### src/rtl/wb_timer_if.sv
// wishbone_if: pipelined Wishbone bus bundle shared by the core LSU master and the wb_timer slave.
// Latency: none, wires only.
// Backpressure: stall is driven by the slave; the SLAVE modport owns rdata/ack/stall.
interface wishbone_if;
  logic        cyc;
  logic        stb;
  logic        we;
  logic [31:0] addr;
  logic [3:0]  sel;
  logic [31:0] wdata;
  logic [31:0] rdata;
  logic        ack;
  logic        stall;

  modport SLAVE  (input cyc, stb, we, addr, sel, wdata, output rdata, ack, stall);
  modport MASTER (output cyc, stb, we, addr, sel, wdata, input rdata, ack, stall);
endinterface

### src/rtl/wb_timer.sv
// wb_timer: pipelined Wishbone slave exposing RISC-V mtime/mtimecmp, driving a level timer interrupt.
// Latency: ack and rdata 1 cycle after acceptance; irq_timer_o 1 cycle after the compare changes.
// Backpressure: never stalls, one request per cycle. Optional prescaler when WB_TIMER_PRESCALER_EN is defined.
module wb_timer #(
  parameter logic [63:0] MTIME_RST    = 64'h0,
  parameter logic [63:0] MTIMECMP_RST = 64'hFFFF_FFFF_FFFF_FFFF,
  parameter int unsigned PRESCALE_W   = 16
) (
  input  logic      clk_i,
  input  logic      rstn_i,
  wishbone_if.SLAVE wb_if,
  output logic      irq_timer_o
);

  localparam logic [2:0] A_MTIME_LO    = 3'd0;
  localparam logic [2:0] A_MTIME_HI    = 3'd1;
  localparam logic [2:0] A_MTIMECMP_LO = 3'd2;
  localparam logic [2:0] A_MTIMECMP_HI = 3'd3;
  localparam logic [2:0] A_PRESCALE    = 3'd4;

  // Byte-lane merge: selected bytes come from the bus, the rest keep their old value.
  function automatic logic [31:0] f_merge(input logic [31:0] old_v,
                                          input logic [31:0] new_v,
                                          input logic [3:0]  sel);
    logic [31:0] res;
    res = old_v;
    for (int i = 0; i < 4; i++) begin
      if (sel[i]) res[8*i +: 8] = new_v[8*i +: 8];
    end
    return res;
  endfunction

  logic [63:0] r_mtime;
  logic [63:0] r_mtimecmp;
  logic        r_ack;
  logic [31:0] r_rdata;
  logic        r_irq;

  logic        w_acc;
  logic        w_wr;
  logic [2:0]  w_reg;
  logic        w_tick;
  logic [31:0] w_prescale_ext;
  logic [63:0] w_mtime_nxt;
  logic [63:0] w_mtimecmp_nxt;
  logic [31:0] w_rd_val;
  logic        w_unused;

  // Acceptance is cyc&stb; a write with sel=0 is acked but touches nothing.
  assign w_acc = wb_if.cyc & wb_if.stb;
  assign w_wr  = w_acc & wb_if.we & (|wb_if.sel);
  assign w_reg = wb_if.addr[4:2];

  // Upper address bits are decoded by the interconnect; byte offset is ignored.
  assign w_unused = &{1'b0, wb_if.addr[31:5], wb_if.addr[1:0]};

`ifdef WB_TIMER_PRESCALER_EN
  logic [PRESCALE_W-1:0] r_prescale;
  logic [PRESCALE_W-1:0] r_pcnt;
  logic                  w_wr_p;

  assign w_prescale_ext = 32'(r_prescale);
  assign w_wr_p         = w_wr & (w_reg == A_PRESCALE);
  assign w_tick         = (r_pcnt == r_prescale);

  // Prescale register and divider counter 0..P; writing P restarts the count.
  always_ff @(posedge clk_i or negedge rstn_i) begin
    if (!rstn_i) begin
      r_prescale <= '0;
      r_pcnt     <= '0;
    end else if (w_wr_p) begin
      r_prescale <= PRESCALE_W'(f_merge(w_prescale_ext, wb_if.wdata, wb_if.sel));
      r_pcnt     <= '0;
    end else if (w_tick) begin
      r_pcnt <= '0;
    end else begin
      r_pcnt <= r_pcnt + PRESCALE_W'(1);
    end
  end
`else
  logic w_unused_p;

  // No divider: mtime advances every cycle and register 4 reads as unmapped.
  assign w_prescale_ext = '0;
  assign w_tick         = 1'b1;
  assign w_unused_p     = (PRESCALE_W == 0);
`endif

  // Next-state for mtime/mtimecmp: a write to either mtime half replaces the selected
  // bytes and holds the whole counter for that cycle, so no carry crosses the halves.
  always_comb begin
    w_mtime_nxt    = w_tick ? (r_mtime + 64'd1) : r_mtime;
    w_mtimecmp_nxt = r_mtimecmp;
    if (w_wr) begin
      case (w_reg)
        A_MTIME_LO:    w_mtime_nxt    = {r_mtime[63:32], f_merge(r_mtime[31:0], wb_if.wdata, wb_if.sel)};
        A_MTIME_HI:    w_mtime_nxt    = {f_merge(r_mtime[63:32], wb_if.wdata, wb_if.sel), r_mtime[31:0]};
        A_MTIMECMP_LO: w_mtimecmp_nxt = {r_mtimecmp[63:32], f_merge(r_mtimecmp[31:0], wb_if.wdata, wb_if.sel)};
        A_MTIMECMP_HI: w_mtimecmp_nxt = {f_merge(r_mtimecmp[63:32], wb_if.wdata, wb_if.sel), r_mtimecmp[31:0]};
        default: ;
      endcase
    end
  end

  // Read mux over the registered values, i.e. read-before-write within a cycle.
  always_comb begin
    w_rd_val = '0;
    case (w_reg)
      A_MTIME_LO:    w_rd_val = r_mtime[31:0];
      A_MTIME_HI:    w_rd_val = r_mtime[63:32];
      A_MTIMECMP_LO: w_rd_val = r_mtimecmp[31:0];
      A_MTIMECMP_HI: w_rd_val = r_mtimecmp[63:32];
      A_PRESCALE:    w_rd_val = w_prescale_ext;
      default: ;
    endcase
  end

  // Timer state registers.
  always_ff @(posedge clk_i or negedge rstn_i) begin
    if (!rstn_i) begin
      r_mtime    <= MTIME_RST;
      r_mtimecmp <= MTIMECMP_RST;
    end else begin
      r_mtime    <= w_mtime_nxt;
      r_mtimecmp <= w_mtimecmp_nxt;
    end
  end

  // Bus response: ack one cycle after acceptance, rdata zero for writes.
  always_ff @(posedge clk_i or negedge rstn_i) begin
    if (!rstn_i) begin
      r_ack   <= 1'b0;
      r_rdata <= '0;
    end else begin
      r_ack   <= w_acc;
      r_rdata <= (w_acc && !wb_if.we) ? w_rd_val : '0;
    end
  end

  // Level interrupt from the current register values; no sticky state.
  always_ff @(posedge clk_i or negedge rstn_i) begin
    if (!rstn_i) begin
      r_irq <= 1'b0;
    end else begin
      r_irq <= (r_mtime >= r_mtimecmp);
    end
  end

  // A master that drops cyc after issuing a request abandons it, so its ack is withheld.
  assign wb_if.ack   = r_ack & wb_if.cyc;
  assign wb_if.rdata = r_rdata;
  assign wb_if.stall = 1'b0;
  assign irq_timer_o = r_irq;

endmodule

### src/flat_wrapper.sv
// flat-port wrapper written by rule: the top's interface ports become plain ports
module wb_timer_flat 
#(
  parameter logic [63:0] MTIME_RST    = 64'h0,
  parameter logic [63:0] MTIMECMP_RST = 64'hFFFF_FFFF_FFFF_FFFF,
  parameter int unsigned PRESCALE_W   = 16
)
  (clk_i, rstn_i, irq_timer_o, wb_if_cyc, wb_if_stb, wb_if_we, wb_if_addr, wb_if_sel, wb_if_wdata, wb_if_rdata, wb_if_ack, wb_if_stall);
  wishbone_if wb_if_i ();
  input  logic clk_i;
  input  logic rstn_i;
  output logic irq_timer_o;
  input wire logic [$bits(wb_if_i.cyc)-1:0] wb_if_cyc;
  input wire logic [$bits(wb_if_i.stb)-1:0] wb_if_stb;
  input wire logic [$bits(wb_if_i.we)-1:0] wb_if_we;
  input wire logic [$bits(wb_if_i.addr)-1:0] wb_if_addr;
  input wire logic [$bits(wb_if_i.sel)-1:0] wb_if_sel;
  input wire logic [$bits(wb_if_i.wdata)-1:0] wb_if_wdata;
  output wire logic [$bits(wb_if_i.rdata)-1:0] wb_if_rdata;
  output wire logic [$bits(wb_if_i.ack)-1:0] wb_if_ack;
  output wire logic [$bits(wb_if_i.stall)-1:0] wb_if_stall;
  assign wb_if_i.cyc = wb_if_cyc;
  assign wb_if_i.stb = wb_if_stb;
  assign wb_if_i.we = wb_if_we;
  assign wb_if_i.addr = wb_if_addr;
  assign wb_if_i.sel = wb_if_sel;
  assign wb_if_i.wdata = wb_if_wdata;
  assign wb_if_rdata = wb_if_i.rdata;
  assign wb_if_ack = wb_if_i.ack;
  assign wb_if_stall = wb_if_i.stall;
  wb_timer #(.MTIME_RST(MTIME_RST), .MTIMECMP_RST(MTIMECMP_RST), .PRESCALE_W(PRESCALE_W)) u_core (.clk_i(clk_i), .rstn_i(rstn_i), .wb_if(wb_if_i), .irq_timer_o(irq_timer_o));
endmodule
### config.mk
export PLATFORM = ihp-sg13g2
export DESIGN_NAME = wb_timer_flat
export DESIGN_NICKNAME = d
export VERILOG_FILES = /design/src/rtl/wb_timer_if.sv /design/src/rtl/wb_timer.sv /design/src/flat_wrapper.sv
export SDC_FILE = /design/constraint.sdc
export NUM_CORES = 1
export LEC_CHECK = 0
export ABC_CLOCK_PERIOD_IN_PS = 2200
export BUFFER_PORTS_ARGS = -buffer_cell sg13g2_buf_1
export CORE_MARGIN = 22
export CORE_UTILIZATION = 60
export DETAILED_ROUTE_END_ITERATION = 12
export GPL_TIMING_DRIVEN = 0
export PLACE_DENSITY = 0.89
export SETUP_SLACK_MARGIN = 0.4
export SYNTH_ARGS = -nofsm -noshare
export SYNTH_HDL_FRONTEND = slang
export SYNTH_SLANG_ARGS = --single-unit
### constraint.sdc
create_clock -name clk_i -period 2.2 [get_ports clk_i]
set_input_delay 0.11 -clock clk_i [delete_from_list [all_inputs] [get_ports clk_i]]
set_output_delay 0.11 -clock clk_i [all_outputs]
set_load 0.005 [all_outputs]
# Yosys cells after proc, flatten, opt, wreduce, memory -nomap -nowiden
# Index checks and enable logic that the tools add are counted.
totals:
  latchBits: 0
  output_inout_bits: 35
  ram_bits: 0
  register_bits: 162
  memories: 0
  rom_bits: 0
  inputBits: 73
classes:
  n_div: 0
  n_reduce_logical: 20
  shifts: 0
  addsub: 1
  order_cmp: 1
  mul: 0
  mux: 9
  eq_ne: 13
  n_bitwise: 6
op_table:
  columns: ["op", "n"]
  rows:
  - ["$pmux 64 s2", 2]
  - ["$pmux 32 s4", 1]
  - ["$add 64x1->64 const B", 1]
  - ["$ge 64x64->1", 1]
  - ["$mux 64", 1]
  - ["$mux 32", 1]
  - ["$mux 8", 4]
  - ["$reduce_and 4->1", 8]
  - ["$ne 3x3->1 const B", 8]
  - ["$reduce_and 2->1", 8]
  - ["$eq 3x2->1 const B", 2]
  - ["$and 1x1->1", 4]
  - ["$ne 2x2->1 const B", 2]
  - ["$reduce_or 4->1", 1]
  - ["$eq 3x1->1 const B", 1]
  - ["$logic_not 3->1", 1]
  - ["$not 1->1", 2]
  - ["$logic_and 1x1->1", 1]
  - ["$logic_not 1->1", 1]

# Depth between registers and ports, before layout
# Gate-level depths: netlist of the first run.
logic_depth:
  word_depth: 5
  depth_mapped: 11
  ltp_nobuf: 7

# Worst setup path before layout of the first run
# No wires, ideal clock.
synth_path:
  kind: "register to register"
  start: "register u_core.r_mtime[10]"
  end: "register u_core.r_mtime[34]"
  path_stages_with_launch: 12
  setup_slack_ns: 0.516
  arrival_time_ns: 1.545
  required_time_ns: 2.061
  path_buffers: 4
  setup_time_ns: 0.139
  cell_sequence: "dfrbpq_1 > buf_8 > nand4_1 > buf_4 > nor4_2 > and4_1 > buf_4 > and4_1 > buf_2 > and2_1 > o21ai_1 > a221oi_1"
synth_between:
  elab_chain_cells: 3
synth_lines:
  columns: ["element", "line", "source"]
  rows:
  - ["start: declaration", "wb_timer.sv:33", "logic [63:0] r_mtime;"]
  - ["start signal: assignment", "wb_timer.sv:124", "r_mtime <= w_mtime_nxt;"]
  - ["$add 64x1->64 *", "wb_timer.sv:92", "w_mtime_nxt = w_tick ? (r_mtime + 64'd1) : r_mtime;"]
  - ["$pmux 64 s2", "wb_timer.sv:95", "case (w_reg)"]
  - ["$mux 64 *", "wb_timer.sv:94", "if (w_wr) begin"]
# Every way passes the cells marked *; elsewhere a longest branch is shown, timed or not.
# A chain may end at the register's enable or synchronous reset.

# Final worst setup path of the first run
layout_path:
  start: "register u_core.r_mtime[10]"
  end: "register u_core.r_mtime[16]"
# The elaborated chain is that of the path after synthesis.

==> results.cfg, run 1 <==
[run_status]
status = finished with violations
failed_checks = fanout limit

[synthesis]
synthCells = 1311
seq_area_frac_synth_pct = 42.8
synth.top_cell.area_share_pct = 42.8
synth-simple-area-share_pct = 22.5
synth.largest_area_cell = dfrbpq_1
synth.area.mux_share_pct = 0.0978
synth_nets = 1384
synthTopCellsByArea = dfrbpq_1, a21oi_1, o21ai_1
avgSynthCellArea_um2 = 14.1
synthesis.area_um2 = 18500
synth_warnings = 1
synth_compound_area_share_pct = 21.9
ys_ff_latch = 162
synth_xor_area_share_pct = 2.11
post_synth_num_cell_types = 35
synth_comb_area_leader = simple AND/OR/NAND/NOR gates

[layout]
diodes = 0
syn_to_final_growth_pct = 22.4
nNetsFinal = 1695
drive_above_1_share_pct = 10.4

[critical_path]
worst_path_max_delay_cell = dfrbpq_1
path_buf_inv = 16
critPathMaxStageDelay_ns = 0.20
cp_top_family = buffers and inverters
start_kind = flop
cp.required_ns = 2.44
cp.arrival_ns = 2.38
end_kind = flop
crit_chain = buf_8 -> nand4_1 -> buf_4 -> nor4_2 -> buf_1 -> buf_2 -> buf_2 -> buf_2 -> buf_1 -> buf_1 -> buf_1 -> buf_2 -> buf_8 -> buf_8 -> buf_8 -> buf_8 -> buf_8 -> buf_8 -> nand2_2 -> o21ai_1 -> nand2_1 -> a22oi_1
crit_fanout = 6
criticalPathCategory = reg2reg
path_common_cell = buf_8

[global_route]
antenna_found_initial = 0
grt.overflow.total = 0
grt_pass1_wl_um = 80400
grt_pass1_vias = 11000
grt_max_degree = 17
grt_usage_pct = 14.7

[cts]
clkTransAtPathRegs_ns = 0.03
cts_buffers = 49
clk_latency_ns = 0.38
clk_path_buf_depth = 3
root_buffer = buf_8
cts_tree = built
cts.htree.levels = 5
cts_sinks = 162

[sta]
setup_viol = 0
fmax_ghz = 0.468
rsz0062_at_grt = yes
tightest_slew_ns = 0.657
max_slew_margin_pct = 73.8
whs_ns = 0.0781
period_share_pct = 97.1
hold_viol = 0
fin_skew_ns = 0.00816
min_period_ns = 2.14
drv_fanout = 1
maxSlewViolCount = 0

[floorplanning]
rows = 46
die-area_um2 = 48300
coreArea_um2 = 30500
io_pins = 108
fp.dieW_um = 220
fp.dieH_um = 220
start_util_pct = 60.7
nWellTaps = 0

[route]
drt_pass1_iterations = 5
drcViolationCount = 0
vias_per_cell = 7.39
ant_nets = 0
wire_per_inst_um = 33.9
vias = 12000
drtIter0Drc = 1312
routed_wl_um = 54900

[power_and_ir_drop]
power_mw = 10.3
leakage_nw = 679
powerDensity_nw_per_um2 = 454
ir_worst_vdd_mv = 16.0

[job]
maxCapViolCount = 0

[placement]
gp_congestion = 0.544
port-buffer-count = 73
hpwl_um = 39200

[hold_path]
hold_path.class = in2reg
[state kept, by name, summed over array words and instances (netlist names)]
| signal | flops |
|---|---|
| u_core.r_mtime | 64 |
| u_core.irq_timer_o | 1 |
| u_core.r_mtimecmp | 64 |
| u_core.r_ack | 1 |
| u_core.wb_if.rdata | 32 |
[tightest hold or removal path, delay by kind of cell]
family / cells / cell delay (ns)
and+or+nand+nor: 1 / 0.11
AOI/OAI and AO/OA: 2 / 0.11
buffers and inverters: 1 / 0.08
[per-layer routing]
layer | part of all wire, % | GRT usage [%] | vias to the layer above | routed length [µm]
Metal5 | 1.4 | 0.187 | - | 773
Metal4 | 16 | 2.97 | 84 | 8790
Metal3 | 42 | 22.0 | 1174 | 22800
Metal2 | 41 | 35.6 | 5428 | 22600
Metal1 | - | - | 5306 | -
[final timing paths]
path,slack (ns),from,depth (start not counted),to
min in group asynchronous,0.21,rstn_i,2,u_core.r_mtimecmp[47]
hold reg to reg,0.33,u_core.r_mtimecmp[52],2,u_core.r_mtimecmp[52]
setup / recovery,0.06,u_core.r_mtime[10],22,u_core.r_mtime[16]
max in group asynchronous,1.35,rstn_i,4,u_core.r_mtimecmp[34]
setup reg to reg,0.06,u_core.r_mtime[10],22,u_core.r_mtime[16]
hold / removal,0.08,wb_if_sel[1],4,u_core.r_mtime[42]
[Yosys cell counts]
master	n
nand3b_1	7
buf_1	103
nor3_1	30
nor2_1	142
buf_16	1
nand2_1	58
tielo	1
or2_1	22
dlygate4sd1_1	1
nor2b_1	7
nand3_1	71
and2_1	34
nand4_1	27
nand2b_1	8
nor4_1	15
a221oi_1	30
dfrbpq_1	162
buf_8	10
xor2_1	4
buf_4	17
and3_1	12
or2_2	1
nor4_2	4
a21o_1	17
a22oi_1	68
or3_1	2
buf_2	10
nor3_2	3
or4_1	4
xnor2_1	23
inv_1	105
and4_1	16
mux2_1	1
o21ai_1	132
a21oi_1	163
[cells in the final DEF, fill, tap and decap left out, types with 6 or more instances in the layout]
| cell type | instances |
|---|---|
| nor2b_1 | 7 |
| a221oi_1 | 30 |
| nand2_1 | 56 |
| nor3_2 | 7 |
| nand3b_1 | 7 |
| and2_1 | 33 |
| buf_8 | 57 |
| nand4_1 | 27 |
| nand2b_1 | 8 |
| and4_1 | 16 |
| dfrbpq_2 | 6 |
| and3_1 | 11 |
| nor2_1 | 138 |
| nor4_1 | 11 |
| buf_4 | 19 |
| buf_1 | 278 |
| nor4_2 | 8 |
| inv_1 | 106 |
| xnor2_1 | 23 |
| dlygate4sd3_1 | 34 |
| dfrbpq_1 | 156 |
| nand3_1 | 71 |
| o21ai_1 | 132 |
| a21o_1 | 17 |
| a21oi_1 | 163 |
| nor3_1 | 26 |
| buf_16 | 18 |
| buf_2 | 44 |
| or2_1 | 22 |
| a22oi_1 | 68 |
[area by class of cell]
class,count,area (µm²)
inverters,105,573
tie cells,1,7.26
repair buffers,260,2470
plain buffers,142,1440
clock buffers,49,1500
clock inverters,2,10.9
multi-input cells,901,8750
fillers,1243,7840
flip-flops and latches,162,7950
[power breakdown]
group	internal, mW	switching (mW)
clock network	2.16	1.00
logic	0.947	1.25
registers	4.68	0.290
total	7.78	2.54
[cell families (layout without fill, tap and decap cells)]
logic type,after synthesis,in the layout
AND/OR/NAND/NOR,463,463
AO/OA/AOI/OAI,410,410
buffers and inverters,247,558
flip-flops,162,162
XOR/XNOR,27,27
other,1,1
multiplexers,1,1
[timing repair]
| action | CTS | global route |
|---|---|---|
| gates resized for setup | 38 | 46 |
| hold endpoints to repair | 35 | 1 |
| gates cloned | 0 | 0 |
| setup endpoints to repair | 46 | 59 |
| pin swaps | 20 | 16 |
| hold buffers | 33 | 1 |
| setup buffers | 36 | 18 |
[stage by stage]
step | setup slack [ns] | setup TNS [ns] | cells | instance area [µm²] | utilization (%)
after floorplan | 0.516 | 0 | 1311 | 18500 | -
after global placement | -1.98 | -309.07 | 1384 | 19100 | 62.4
after detailed placement | -0.308 | -4.21 | 1483 | 19800 | 64.8
after CTS | 0.341 | 0 | 1603 | 22300 | 73.1
after global routing | -0.0429 | -0.0429 | 1622 | 22700 | 74.3
final | 0.0643 | 0 | 1622 | 22700 | 74.3
Note: power is estimated with default switching activity, not from simulation.
==> inputs of run 2 (changes only) <==
Settings changed: ABC_CLOCK_PERIOD_IN_PS 2200 to unset, CORE_UTILIZATION 60 to 38, PLACE_DENSITY 0.89 to 0.63.
==> results.cfg, run 2 (same netlist as run 1, synthesis figures left out) <==
[run_status]
status = finished with violations
failed_checks = fanout limit

[layout]
postLayoutCellArea_um2 = 22700
diodes = 0
final_common_cell = buf_1
drive_above_1_share_pct = 10.7
layout_common_cells = buf_1, a21oi_1, dfrbpq_1, nor2_1, o21ai_1
nNetsFinal = 1696
syn_to_final_growth_pct = 22.4
multi_input_area_um2 = 8760
seqCellArea_um2 = 7950
fillers = 2957

[power_and_ir_drop]
p_sw_mw = 2.52
powerDensity_nw_per_um2 = 454
p_clk_share_pct = 31.1
switching_share_pct = 24.4
internal-power_mw = 7.80
leakage_nw = 1730
combPwrFrac_pct = 21.0
ir_worst_vdd_mv = 7.31
p_seq_share_pct = 48.0

[cts]
clk_path_buf_depth = 3
cts_tree = built
clkTransAtPathRegs_ns = 0.03
cts.htree.levels = 5
root_buffer = buf_8
clk_latency_ns = 0.39
cts_buffers = 49
cts_sinks = 162

[critical_path]
r2r_cells = 14
worst_path_max_delay_cell = dfrbpq_2
r2r-start = u_core.r_mtime[10]
crit_fanout = 5
rrSetupSlack_ns = 0.27
criticalPathCategory = reg2reg
reg2reg_to = u_core.r_mtime[33]
crit_chain = buf_8 -> nand4_1 -> buf_4 -> nor4_2 -> buf_4 -> and4_1 -> buf_8 -> buf_16 -> and4_1 -> buf_2 -> buf_1 -> o21ai_1 -> nor2b_2 -> a221oi_1
critPathMaxStageDelay_ns = 0.19
crit_end = u_core.r_mtime[33]
end_kind = flop
cp.required_ns = 2.41
startpoint = u_core.r_mtime[10]
cp.arrival_ns = 2.14
start_kind = flop

[sta]
max_slew_margin_pct = 77.7
setup_viol = 0
hold_viol = 0
period_share_pct = 87.8
tightest_slew_ns = 0.558
fmax_ghz = 0.517
min_period_ns = 1.93
fin_skew_ns = 0.0200
maxSlewViolCount = 0
rsz0062_at_grt = yes
drv_fanout = 1
tns_ns = 0

[floorplanning]
die-area_um2 = 70200
fp.dieH_um = 265
rows = 58
nWellTaps = 0
io_pins = 108
fp.dieW_um = 265
coreArea_um2 = 48400
start_util_pct = 38.3

[route]
ant_nets = 0
drt_pass1_iterations = 5
routed_wl_um = 56200
drcViolationCount = 0
wire_per_inst_um = 34.6
vias = 11200
vias_per_cell = 6.92
drtIter0Drc = 999

[job]
maxCapViolCount = 0

[global_route]
grt.overflow.total = 0
grt_pass1_wl_um = 81500
grt_pass1_vias = 10700
grt_usage_pct = 10.4
antenna_found_initial = 0
grt_max_degree = 17

[placement]
hpwl_um = 42600
port-buffer-count = 73
gp_congestion = 0.494
dpl-instance-area_um2 = 19800

[hold_path]
hold_path.class = in2reg
run 2: power groups by stage:
| stage | clock [mW] | combinational [mW] | sequential [mW] |
|---|---|---|---|
| global placement | 0 | 1.84 | 5.00 |
| floorplan | 0 | 1.39 | 4.88 |
| CTS | 3.22 | 2.04 | 4.94 |
| finish | 3.21 | 2.16 | 4.95 |
| global route | 3.35 | 2.36 | 4.99 |
| detailed placement | 0 | 1.93 | 4.96 |
run 2: worst max-delay path: cells and delay by family (launching register included):
kind | cells | cell delay, ns
AO/OA/AOI/OAI | 2 | 0.19
flip-flops | 1 | 0.19
AND/OR/NAND/NOR | 5 | 0.74
buffers and inverters | 7 | 0.66
run 2: timing repair:
item / CTS / global route
endpoints found under the setup margin: 50 / 53
resized for setup: 37 / 53
setup buffers: 32 / 23
hold buffers: 32 / 2
pin swaps: 20 / 30
endpoints found under the hold margin: 39 / 2
run 2: per-layer routing:
layer	vias to the layer above	routed length [µm]	GRT usage, %	share of wire (%)
Metal5	-	216	0	0.38
Metal4	15	4710	0.332	8.4
Metal3	622	25500	17.0	45
Metal2	5280	25700	25.3	46
Metal1	5318	-	-	-
run 2: area by class of cell:
class	count	area share (%)
flip-flops and latches	162	35.0
plain buffers	142	6.51
tie cells	1	0.0320
clock buffers	49	6.62
multi-input cells	901	38.6
repair buffers	261	10.7
clock inverters	2	0.0479
inverters	105	2.53
run 2: stage by stage:
stage	total power [mW]	utilization, %	setup WS, ns	cells	hold slack (ns)
after detailed placement	6.89	40.9	-0.361	1483	0.313
after global placement	6.84	39.4	-2.23	1384	0.304
after CTS	10.2	46.0	0.350	1598	0.00143
final	10.3	46.9	0.267	1623	0.0863
after floorplan	6.27	-	0.516	1311	0.182
after global routing	10.7	46.9	0.145	1623	0.0666
run 2: worst min-delay path by stage:
| stage | slack [ns] | cells after the start | startpoint | to |
|---|---|---|---|---|
| after floorplan | 0.18 | 1 | wb_if_wdata[22] | u_core.r_mtimecmp[54] |
| after global placement | 0.30 | 2 | wb_if_wdata[29] | u_core.r_mtimecmp[61] |
| after CTS | 0.001 | 2 | wb_if_wdata[2] | u_core.r_mtimecmp[34] |
| after global routing | 0.07 | 4 | wb_if_sel[1] | u_core.r_mtime[42] |
| final | 0.09 | 4 | wb_if_sel[1] | u_core.r_mtime[42] |
| after detailed placement | 0.31 | 2 | wb_if_stb | u_core.r_ack |
==> inputs of run 3 (changes only) <==
Settings changed: CAP_MARGIN set to 20, PLACE_DENSITY 0.63 to 0.68, RECOVER_POWER set to 100.
==> results.cfg, run 3 (same netlist as run 1, synthesis figures left out) <==
[global_route]
grt_max_degree = 17
grt_pass1_vias = 10700
grt_pass1_wl_um = 80800
grt_usage_pct = 10.3
grt.overflow.total = 0
antenna_found_initial = 0

[hold_path]
hold_path.class = in2reg
hp-start = wb_if_sel[1]
min_to = u_core.r_mtime[43]
hold_depth = 4

[cts]
clk_latency_ns = 0.38
cts_sinks = 162
cts_buffers = 49
cts_tree = built
root_buffer = buf_8
cts.htree.levels = 5
clkTransAtPathRegs_ns = 0.03
clk_path_buf_depth = 3

[floorplanning]
coreArea_um2 = 48400
nWellTaps = 0
start_util_pct = 38.3
die-area_um2 = 70200
io_pins = 108
rows = 58
fp.dieH_um = 265
fp.dieW_um = 265

[power_and_ir_drop]
ir_worst_vdd_mv = 6.95
switching_share_pct = 24.5
p_clk_share_pct = 31.0
combPwrFrac_pct = 21.1
p_sw_mw = 2.53
power_mw = 10.3
internal-power_mw = 7.81
powerDensity_nw_per_um2 = 452
leakage_nw = 1730
p_seq_share_pct = 47.8

[route]
drcViolationCount = 0
drt_pass1_iterations = 5
wl_metal4_um = 5500
dr_wl_metal3_um = 24400
metal2_length_um = 25000
drtIter0Drc = 1129
ant_nets = 0
vias_per_cell = 6.95
wire_per_inst_um = 33.6
vias = 11400
routed_wl_um = 55300

[sta]
rsz0062_at_grt = yes
setup_viol = 0
period_share_pct = 93.3
fin_skew_ns = 0.00873
hold_viol = 0
drv_fanout = 1
worst_slack_ns = 0.148
maxSlewViolCount = 0
tns_ns = 0
max_slew_margin_pct = 77.0
fmax_ghz = 0.487
tightest_slew_ns = 0.576
min_period_ns = 2.05

[run_status]
failed_checks = fanout limit
status = finished with violations

[placement]
place_inst = 1484
hpwl_um = 41900
pre_cts_ws_ns = -0.268
gp_congestion = 0.500
port-buffer-count = 73

[layout]
diodes = 0
final_common_cell = buf_1
stdcell_count = 1643
drive_above_1_share_pct = 9.56
nNetsFinal = 1716
layout_common_cells = buf_1, a21oi_1, dfrbpq_1, nor2_1, o21ai_1
syn_to_final_growth_pct = 23.4

[critical_path]
cp.arrival_ns = 2.30
crit_fanout = 8
end_kind = flop
cp.required_ns = 2.45
rrSetupSlack_ns = 0.19
reg2reg_to = u_core.r_mtime[58]
criticalPathCategory = in2reg
start_kind = input pin
r2r-start = u_core.r_mtime[3]
r2r_cells = 13

[job]
maxCapViolCount = 0
run 3: per-layer routing:
metal | vias up | GRT usage (%) | share of wire, %
Metal1 | 5353 | - | -
Metal2 | 5251 | 24.4 | 45
Metal3 | 785 | 16.5 | 44
Metal4 | 37 | 0.995 | 9.9
Metal5 | - | 0 | 0.59
run 3: critical path, stage by stage:
cell and delay, ns:
buf_1 0.10, buf_1 0.18, nor4_1 0.29, nor4_1 0.10
buf_1 0.12, buf_1 0.23, nor2_1 0.28, buf_1 0.19
buf_2 0.16, buf_2 0.14, buf_2 0.16, nand2_1 0.07
a21oi_1 0.11, a21oi_1 0.05
run 3: worst max path at each step:
stage | slack [ns] | startpoint | endpoint
floorplan | 0.52 | u_core.r_mtime[10] | u_core.r_mtime[34]
global placement | -2.14 | rstn_i | u_core.wb_if.rdata[13]
detailed placement | -0.27 | wb_if_sel[1] | u_core.r_mtime[21]
CTS | 0.37 | u_core.r_mtime[9] | u_core.r_mtime[35]
global route | 0.11 | u_core.r_mtime[0] | u_core.r_mtime[6]
finish | 0.15 | wb_if_sel[1] | u_core.r_mtime[36]
run 3: stage by stage:
step,cell area (µm²),hold WS (ns),util (%)
after global placement,19100,0.301,39.4
final,22900,0.0899,47.3
after detailed placement,19800,0.306,40.9
after floorplan,18500,0.182,-
after global routing,22900,0.0392,47.3
after CTS,22300,0.0513,46.0
run 3: layout make-up:
cell class / count / area, µm²
fillers: 2908 / 25500
multi-input cells: 901 / 8720
flip-flops and latches: 162 / 7950
repair buffers: 281 / 2670
clock buffers: 49 / 1500
plain buffers: 142 / 1460
inverters: 105 / 575
clock inverters: 2 / 10.9
tie cells: 1 / 7.26
run 3: repair_timing:
item	4_1_cts	5_1_grt
setup endpoints to repair	48	55
hold endpoints to repair	39	0
setup buffers	28	46
pin swaps	19	50
resized for setup	32	73
hold buffers	34	0
run 3: power by group through the flow:
| stage | logic (mW) | clock network, mW | registers, mW |
|---|---|---|---|
| 4_1_cts | 2.03 | 3.21 | 4.93 |
| 2_1_floorplan | 1.39 | 0 | 4.88 |
| 5_1_grt | 2.39 | 3.35 | 4.99 |
| 3_3_place_gp | 1.83 | 0 | 4.99 |
| 6_report | 2.19 | 3.21 | 4.95 |
| 3_5_place_dp | 1.92 | 0 | 4.96 |
